**config.mk**
```make
export PLATFORM = asap7
export DESIGN_NAME = tag_resolver
export DESIGN_NICKNAME = d
export VERILOG_FILES = /design/src/rtl/cap_pkg.sv /design/src/rtl/priority_encoder.sv /design/src/rtl/tag_resolver.sv
export SDC_FILE = /design/constraint.sdc
export NUM_CORES = 1
export LEC_CHECK = 0
export BUFFER_PORTS_ARGS = -buffer_cell BUFx2_ASAP7_75t_R
export CORE_UTILIZATION = 38
export CORNER = WC
export CTS_BUF_LIST = BUFx2_ASAP7_75t_R
export CTS_CLUSTER_DIAMETER = 40
export DETAILED_ROUTE_END_ITERATION = 6
export HOLD_SLACK_MARGIN = 6.0
export SLEW_MARGIN = 15
export SYNTH_ARGS = -nofsm -noshare
export SYNTH_HDL_FRONTEND = slang
export SYNTH_SLANG_ARGS = --single-unit
```
**constraint.sdc**
```tcl
# times in ps, capacitances in fF
create_clock -name CLK -period 1220 [get_ports CLK]
set_clock_uncertainty 10 [all_clocks]
set_input_delay 61 -clock CLK [delete_from_list [all_inputs] [get_ports CLK]]
set_output_delay 61 -clock CLK [all_outputs]
set_load 0.5 [all_outputs]
```
**src/rtl/cap_pkg.sv**
```systemverilog
// Shared defaults and state type for the CAM tag resolver.
// Build option: TAG_RESOLVER_COUNT_EN adds a remaining-match counter.
package cap_pkg;

    localparam int CAM_N_WORDS = 100;
    localparam int CAM_IDX_W   = 7;

    typedef enum logic [1:0] {
        ST_IDLE = 2'd0,
        ST_SCAN = 2'd1,
        ST_DONE = 2'd2
    } res_state_e;

endpackage

```
**src/rtl/priority_encoder.sv**
```systemverilog
// Lowest-set-bit encoder; bit 0 has the highest priority.
// Used by tag_resolver (TAG_RESOLVER_COUNT_EN does not affect it).
module priority_encoder #(
    parameter int WIDTH = 100,
    parameter int IDX_W = 7
) (
    input  logic [WIDTH-1:0] vector,
    output logic [IDX_W-1:0] index,
    output logic             found
);

    // Walk downwards so the lowest set bit is the last one written.
    always_comb begin
        index = '0;
        found = 1'b0;
        for (int i = WIDTH - 1; i >= 0; i--) begin
            if (vector[i]) begin
                index = IDX_W'(i);
                found = 1'b1;
            end
        end
    end

endmodule

```
**src/rtl/tag_resolver.sv**
```systemverilog
// Resolves a CAM tag vector into one responder index per handshake.
// Build option: TAG_RESOLVER_COUNT_EN adds the match_count output.
module tag_resolver
    import cap_pkg::*;
#(
    parameter int N_WORDS = CAM_N_WORDS,
    parameter int IDX_W   = CAM_IDX_W
) (
    input  logic               CLK,
    input  logic               RST_N,
    input  logic               start,
    input  logic               abort,
    input  logic [N_WORDS-1:0] tags_in,
    input  logic               idx_ready,
    output logic               busy,
    output logic               any_tag,
    output logic               idx_valid,
    output logic [IDX_W-1:0]   idx,
    output logic [N_WORDS-1:0] clear_mask,
`ifdef TAG_RESOLVER_COUNT_EN
    output logic [IDX_W:0]     match_count,
`endif
    output logic               done
);

    res_state_e         state_q;
    res_state_e         state_d;
    logic [N_WORDS-1:0] snap_q;
    logic [N_WORDS-1:0] snap_d;
    logic [IDX_W-1:0]   enc_idx;
    logic               enc_found;
    logic [N_WORDS-1:0] onehot;
    logic [N_WORDS-1:0] snap_left;
    logic               in_scan;
    logic               hshake;

    priority_encoder #(
        .WIDTH (N_WORDS),
        .IDX_W (IDX_W)
    ) u_penc (
        .vector (snap_q),
        .index  (enc_idx),
        .found  (enc_found)
    );

    assign in_scan   = (state_q == ST_SCAN);
    assign onehot    = {{(N_WORDS-1){1'b0}}, 1'b1} << enc_idx;
    assign snap_left = snap_q & ~onehot;
    assign hshake    = in_scan && enc_found && idx_ready && !abort;

    assign busy       = (state_q != ST_IDLE);
    assign any_tag    = |snap_q;
    assign idx_valid  = in_scan;
    assign idx        = (in_scan && enc_found) ? enc_idx : '0;
    assign clear_mask = hshake ? onehot : '0;
    assign done       = (state_q == ST_DONE) && !abort;

    always_comb begin
        state_d = state_q;
        snap_d  = snap_q;
        case (state_q)
            ST_IDLE: begin
                if (start) begin
                    snap_d  = tags_in;
                    state_d = (|tags_in) ? ST_SCAN : ST_DONE;
                end
            end
            ST_SCAN: begin
                if (hshake) begin
                    snap_d = snap_left;
                    if (!(|snap_left)) begin
                        state_d = ST_DONE;
                    end
                end
            end
            ST_DONE: state_d = ST_IDLE;
            default: state_d = ST_IDLE;
        endcase
        // Abort wins over start and over any pending handshake.
        if (abort) begin
            state_d = ST_IDLE;
            snap_d  = '0;
        end
    end

    always_ff @(posedge CLK or negedge RST_N) begin
        if (!RST_N) begin
            state_q <= ST_IDLE;
            snap_q  <= '0;
        end else begin
            state_q <= state_d;
            snap_q  <= snap_d;
        end
    end

`ifdef TAG_RESOLVER_COUNT_EN
    logic [IDX_W:0] cnt_q;
    logic [IDX_W:0] cnt_d;
    logic [IDX_W:0] pop;

    always_comb begin
        pop = '0;
        for (int i = 0; i < N_WORDS; i++) begin
            pop = pop + (IDX_W+1)'(tags_in[i]);
        end
    end

    always_comb begin
        cnt_d = cnt_q;
        if (abort) begin
            cnt_d = '0;
        end else if (state_q == ST_IDLE && start) begin
            cnt_d = pop;
        end else if (hshake) begin
            cnt_d = cnt_q - 1'b1;
        end
    end

    always_ff @(posedge CLK or negedge RST_N) begin
        if (!RST_N) begin
            cnt_q <= '0;
        end else begin
            cnt_q <= cnt_d;
        end
    end

    assign match_count = cnt_q;
`endif

endmodule

```
==> results of run 1 <==
worst register-to-register path: cells and delay by family (launching register included):
family / cells / stage delay, ps
buf+inv: 3 / 95
simple gates: 4 / 143
flops: 1 / 116
compound gates: 21 / 920
registers in the layout, summed over array words and instances (netlist names):
| register | count |
|---|---|
| state_q | 2 |
| snap_q | 100 |
layout make-up:
class,count,area (sq um),area share
well taps,138,4.02,0.0216
repair buffers,589,48.5,0.260
clock buffers,10,0.729,0.00391
inverters,93,4.07,0.0218
multi-input cells,840,85.3,0.458
clock inverters,6,0.642,0.00344
tie cells,102,4.46,0.0239
flip-flops and latches,102,38.7,0.207
cell usage in the layout, fill, tap and decap left out, drive strengths merged, types with 4 or more instances in the layout:
cell type    n
NAND2       56
AND5         8
OAI21       19
OR3          6
AND4        45
AND2        71
OA211       40
AO21       160
TIEHI      102
NOR2        13
INV         98
OR2          6
OR5         13
AO31         4
BUF        599
OA21        56
AOI21       95
AO32         5
DFFASRHQN  102
OR4         31
AND3       165
AO221       35
per-stage QoR:
step                      hold slack (ps)  setup slack (ps)  setup TNS [ps]
final                                19.4             -88.8           -5468
after global placement               89.7             -32.3           -46.7
after floorplan                      22.8             -14.4           -14.4
after CTS                            6.12             -74.9           -4436
after global routing                 6.04              -119           -9020
after detailed placement             90.0             -41.1           -61.6
worst min-delay path by stage:
stage               depth (start not counted)  slack, ps                     end
floorplan                                   0         23   snap_q[0]$_DFFE_PN0P_
global placement                            2         90  snap_q[29]$_DFFE_PN0P_
detailed placement                          2         90  snap_q[29]$_DFFE_PN0P_
CTS                                         4          6  snap_q[94]$_DFFE_PN0P_
global route                                5          6   snap_q[0]$_DFFE_PN0P_
finish                                      5         19  snap_q[88]$_DFFE_PN0P_
layer usage:
layer | global-route usage | vias up | wire length, microns
M6 | 0 | 0 | 0
M1 | - | 5262 | -
M4 | 0.0694 | 214 | 916
M2 | 0.339 | 8142 | 1860
M3 | 0.300 | 1594 | 2670
M5 | 0.0431 | 6 | 227
M7 | 0 | - | 0
cells by family (layout without fill, tap and decap cells):
kind of cell	count (synthesis)	after routing	synth area share
flops	102	102	0.288
simple gates	416	417	0.287
other cells	1	102	0.000326
compound gates	423	423	0.340
buf+inv	189	698	0.0842
where the power goes:
group          leakage (uW)  internal, uW  total (uW)  switching [uW]
clock                0.0156          8.25        35.9            27.6
sequential            0.223           126         195            68.6
combinational          2.03           318         616             296
total                  2.27           453         847             392
repair_timing:
item                       4_1_cts  5_1_grt
hold endpoints to repair       154       29
pin swaps                       13        9
setup endpoints to repair      101      126
cloned                           5        3
setup buffers                   19        9
hold buffers                   224       29
==> insert_results.sql, run 1 <==
INSERT INTO impl_metrics (metric_group, metric, value, unit) VALUES
('outcome', 'outcome', 'complete, but fails checks', ''),
('outcome', 'violations', 'negative setup slack', ''),
('grt', 'first_global_vias', '13300', ''),
('setup_path', 'worst-endpoint-arrival', '1238', 'ps'),
('timing', 'maxClockFrequency', '764', 'MHz'),
('clocking', 'clock-sinks', '102', ''),
('setup_path', 'critPathMaxFanout', '6', ''),
('routing', 'wl_per_cell', '3.02', 'microns'),
('hold_path', 'min-delay-start', 'tags_in[88]', ''),
('yosys', 'synthesis.area', '134', 'sq um'),
('yosys', 'synth-async-reset-ratio', '1.00', ''),
('yosys', 'synth_top_area_frac', '0.288', ''),
('setup_path', 'critical_path_buf_inv_count', '4', ''),
('clocking', 'worst_setup_hold_path_clk_slew', '88', 'ps'),
('die', 'die_h', '20.8', 'microns'),
('timing', 'grt_setup_unrepaired', 'yes', ''),
('setup_path', 'critical_path.endpoint_type', 'primary output', ''),
('setup_path', 'worstPathRequired', '1149', 'ps'),
('timing', 'layout_setup_ws', '-88.8', 'ps'),
('clocking', 'clock_latency', '125', 'ps'),
('final_layout', 'instances_no_fill', '1880', ''),
('setup_path', 'crit_start', 'snap_q[98]$_DFFE_PN0P_', ''),
('place', 'post_place_instance_area', '159', 'sq um'),
('power', 'vdd_ir_drop_max', '1.79', 'mV'),
('clocking', 'cts_buffers', '9', ''),
('timing', 'finalWorstPathRequiredPeriod', '1309', 'ps'),
('setup_path', 'timing.rr.start', 'snap_q[98]$_DFFE_PN0P_', ''),
('place', 'gpl.final_weighted_congestion', '0.673', ''),
('timing', 'drv_slew', '0', ''),
('final_layout', 'ant_diodes', '0', ''),
('final_layout', 'layout.core_utilization', '0.534', ''),
('power', 'power_density', '4540', 'nW/um^2'),
('yosys', 'postSynth.topFlopCell', 'DFFASRHQNx1_ASAP7_75t_R', ''),
('setup_path', 'critical_path.startpoint_type', 'flop', ''),
('yosys', 'library_cells_used_by_synthesis', '34', ''),
('yosys', 'synthTopCellsByCount', 'AND3x1_ASAP7_75t_R (164), AO21x1_ASAP7_75t_R (160), DFFASRHQNx1_ASAP7_75t_R (102), AOI21x1_ASAP7_75t_R (95), INVx1_ASAP7_75t_R (93)', ''),
('setup_path', 'worst-setup-path-type', 'flop to primary output', ''),
('timing', 'report.final.hold_viol_count', '0', ''),
('die', 'area_of_the_die', '432', 'sq um'),
('yosys', 'synth_warnings', '1', ''),
('final_layout', 'layout-drive-gt1-share', '0.454', ''),
('routing', 'first_pass_iters', '4', ''),
('setup_path', 'critical_path.top_delay_family', 'compound AO/OA/AOI/OAI gates', ''),
('routing', 'routed_wirelength', '5680', 'microns'),
('yosys', 'seq_area_frac_synth', '0.288', ''),
('place', 'placed_cells', '1584', ''),
('yosys', 'postSynthRegisterBits', '102', ''),
('die', 'io_pins', '216', ''),
('timing', 'finalSetupViolations', '112', ''),
('yosys', 'syn_inst', '1131', ''),
('die', 'core_area', '349', 'sq um'),
('timing', 'relative_slew_slack', '0.167', ''),
('run', 'cap_violations', '0', ''),
('routing', 'post_drt_via_cell_ratio', '8.09', ''),
('die', 'start_util', '0.384', ''),
('setup_path', 'timing.reg2reg.setup_slack', '-79', 'ps'),
('die', 'die_w', '20.8', 'microns'),
('die', 'placement_rows', '69', ''),
('clocking', 'cts_htree_levels', '3', ''),
('grt', 'grt_pass1_wl', '8070', 'microns'),
('final_layout', 'area_delta_synth_final', '39.0', '%'),
('routing', 'drt_iter0_markers', '563', ''),
('yosys', 'ys_top_cells_by_area', 'DFFASRHQNx1_ASAP7_75t_R (29%), AND3x1_ASAP7_75t_R (11%), AO21x1_ASAP7_75t_R (10%), AOI21x1_ASAP7_75t_R (8.3%), BUFx2_ASAP7_75t_R (4.8%)', ''),
('setup_path', 'worst_r2r_path_depth', '28', ''),
('final_layout', 'fillerInstances', '1919', ''),
('yosys', 'synth.largest_area_cell', 'DFFASRHQNx1_ASAP7_75t_R', ''),
('timing', 'worst_pin_slew', '267', 'ps'),
('final_layout', 'design.final.nets', '1842', ''),
('setup_path', 'worst_path_max_delay_cell', 'DFFASRHQNx1_ASAP7_75t_R', ''),
('hold_path', 'holdCritPathClass', 'input port to flop', ''),
('routing', 'route.detailed.drc', '0', '');
(Power assumes the default switching activity.)
==> inputs of run 2 (changes only) <==
- clock period: 1220 -> 1410 ps (I/O delays scaled with it)
==> insert_results.sql, run 2 (synthesized netlist as in run 1, its figures left out) <==
INSERT INTO impl_metrics (metric_group, metric, value, unit) VALUES
('die', 'die_w', '20.8', 'microns'),
('setup_path', 'worst-endpoint-arrival', '1291', 'ps'),
('outcome', 'outcome', 'finished clean', ''),
('timing', 'finalWorstPathRequiredPeriod', '1372', 'ps'),
('power', 'p_sw_frac', '0.500', ''),
('routing', 'm4_wirelength', '813', 'microns'),
('timing', 'grt_setup_unrepaired', 'no', ''),
('grt', 'grt_pass1_wl', '7650', 'microns'),
('power', 'net-switching-power', '309', 'uW'),
('die', 'io_pins', '216', ''),
('final_layout', 'largest_reg_flops', '100', ''),
('place', 'dp.final_hpwl', '3950', 'microns'),
('die', 'placement_rows', '69', ''),
('place', 'place.port_buffers', '215', ''),
('clocking', 'clock_latency', '125', 'ps'),
('power', 'vdd_ir_drop_max', '1.31', 'mV'),
('place', 'gpl.final_weighted_congestion', '0.658', ''),
('final_layout', 'ant_diodes', '0', ''),
('clocking', 'worst_setup_hold_path_clk_slew', '90', 'ps'),
('place', 'post_place_instance_area', '153', 'sq um'),
('setup_path', 'worstPathRequired', '1330', 'ps'),
('final_layout', 'largest-register', 'snap_q', ''),
('clocking', 'tritoncts_clock_tree', 'built', ''),
('timing', 'worst_pin_slew', '251', 'ps'),
('final_layout', 'area_delta_synth_final', '27.3', '%'),
('power', 'leakage', '1.86', 'uW'),
('final_layout', 'area_used_by_multi_input_combinational_logic', '84.1', 'sq um'),
('routing', 'first_pass_iters', '4', ''),
('routing', 'detailroute.via_count', '14500', ''),
('setup_path', 'cp_common_cell', 'OA211x2_ASAP7_75t_R', ''),
('final_layout', 'most_frequent_cells_in_the_layout', 'BUFx2_ASAP7_75t_R (463), AND3x1_ASAP7_75t_R (164), AO21x1_ASAP7_75t_R (160)', ''),
('setup_path', 'critical_path.endpoint_type', 'primary output', ''),
('clocking', 'cts_root_buf', 'BUFx2_ASAP7_75t_R', ''),
('timing', 'hold_ws', '10.6', 'ps'),
('clocking', 'cts_buffers', '9', ''),
('routing', 'post_drt_via_cell_ratio', '8.28', ''),
('routing', 'drt-m2-wl', '1840', 'microns'),
('die', 'start_util', '0.384', ''),
('grt', 'first_global_vias', '12500', ''),
('power', 'p_seq_frac', '0.279', ''),
('routing', 'm3_length', '2480', 'microns'),
('grt', 'largest_net_degree_at_the_start_of_global_routing', '71', ''),
('die', 'area_of_the_die', '432', 'sq um'),
('clocking', 'clock-sinks', '102', ''),
('final_layout', 'layout.cells.most_common', 'BUFx2_ASAP7_75t_R', ''),
('clocking', 'cts_htree_levels', '3', ''),
('run', 'cap_violations', '0', ''),
('grt', 'total_global_route_track_usage', '0.145', ''),
('final_layout', 'fillerInstances', '1984', ''),
('die', 'die_h', '20.8', 'microns'),
('die', 'core_area', '349', 'sq um'),
('power', 'comb_power_share', '0.666', ''),
('grt', 'globalRouteOverflowTotal', '0', ''),
('timing', 'finalSetupViolations', '0', ''),
('setup_path', 'critical_path.startpoint_type', 'flop', ''),
('timing', 'drv_slew', '0', ''),
('timing', 'report.final.hold_viol_count', '0', ''),
('power', 'cell_internal_pwr', '306', 'uW'),
('final_layout', 'postLayoutCellArea', '171', 'sq um'),
('final_layout', 'largestRegisters', 'snap_q: 100 flops, state_q: 2 flops', ''),
('power', 'power_density', '3610', 'nW/um^2'),
('timing', 'relative_slew_slack', '0.215', ''),
('routing', 'route.detailed.drc', '0', ''),
('routing', 'drt_iter0_markers', '450', ''),
('final_layout', 'storage_cell_area', '38.7', 'sq um'),
('setup_path', 'cp_slowest_stage_delay', '135', 'ps'),
('setup_path', 'critPathMaxFanout', '18', ''),
('final_layout', 'layout-drive-gt1-share', '0.407', ''),
('setup_path', 'worst_path_max_delay_cell', 'DFFASRHQNx1_ASAP7_75t_R', ''),
('hold_path', 'holdCritPathClass', 'input port to flop', ''),
('clocking', 'post_cts_resized', '0', ''),
('routing', 'wl_per_cell', '3.05', 'microns'),
('routing', 'ant_nets', '0', ''),
('timing', 'maxClockFrequency', '729', 'MHz'),
('setup_path', 'worst-setup-path-type', 'flop to primary output', ''),
('timing', 'min_period_over_period', '0.973', ''),
('clocking', 'max-clock-path-buffers', '2', ''),
('final_layout', 'design.final.nets', '1714', ''),
('timing', 'timing.setup.tns', '0', 'ps'),
('setup_path', 'cp_cell_instances', 'NAND2x1 -> AOI211x1 -> OA211x2 -> OA211x2 -> OA211x2 -> OA211x2 -> OA211x2 -> OA211x2 -> OA211x2 -> OA211x2 -> OA211x2 -> OA211x2 -> OA211x2 -> OA211x2 -> OAI21x1 -> AO21x1 -> OA21x2 -> OA211x2 -> BUFx2 -> AND3x1 -> AND3x1 -> BUFx2', ''),
('routing', 'routed_wirelength', '5350', 'microns'),
('power', 'relative_contribution_of_the_clock_network_to_total_power', '0.054', '');
## run 2: cell types whose count changed in the layout (fill, tap and decap cells not counted), sizes merged
cell / before / now
BUF: 599 / 471
INV: 98 / 99
AND2: 71 / 70
## run 2: path summary, 6_finish.rpt
path	startpoint	end	slack, ps	cells after the start
worst max-delay path	snap_q[98]$_DFFE_PN0P_	clear_mask[66]	38	22
worst min-delay path	tags_in[44]	snap_q[44]$_DFFE_PN0P_	11	5
worst max register to register	snap_q[98]$_DFFE_PN0P_	state_q[1]$_DFFE_PN0P_	57	26
worst min register to register	snap_q[73]$_DFFE_PN0P_	snap_q[73]$_DFFE_PN0P_	95	1
max in group asynchronous	RST_N	snap_q[56]$_DFFE_PN0P_	1292	3
min in group asynchronous	RST_N	snap_q[3]$_DFFE_PN0P_	19	3
## run 2: what timing repair did
action / CTS / global route
hold buffers: 186 / 37
hold endpoints to repair: 133 / 37
setup buffers: 0 / 0
## run 2: through the flow
step                instances  power, uW  setup slack (ps)   util
finish                   1752        617              38.2  0.489
global route             1752        633              3.08  0.489
CTS                      1715        605              48.7  0.481
detailed placement       1513        558              77.1  0.438
global placement         1513        556              90.9  0.438
floorplan                1232        494               145      -
## run 2: power groups by stage
stage	Sequential [uW]	Clock, uW	Combinational, uW
after floorplan	151	0	343
after global placement	172	0	384
after detailed placement	172	0	386
after CTS	170	33.4	402
after global routing	174	35.2	423
final	172	33.5	411
## run 2: metal layers
metal / vias to the layer above / track usage
M7: - / 0
M6: 2 / 0
M5: 4 / 0.0390
M4: 186 / 0.0620
M3: 1403 / 0.283
M2: 7907 / 0.328
M1: 5005 / -
## run 2: area by class of cell
class,instances,area share
multi-input cells,839,0.493
flip-flops and latches,102,0.227
repair buffers,462,0.199
tie cells,102,0.0261
inverters,93,0.0238
well taps,138,0.0236
clock inverters,7,0.00478
clock buffers,9,0.00384
## run 2: worst max-delay path, delay by kind of cell, from the launching register on
family          cells  cell delay, ps
simple gates        3             146
buf+inv             2              99
flops               1             135
compound gates     17             783
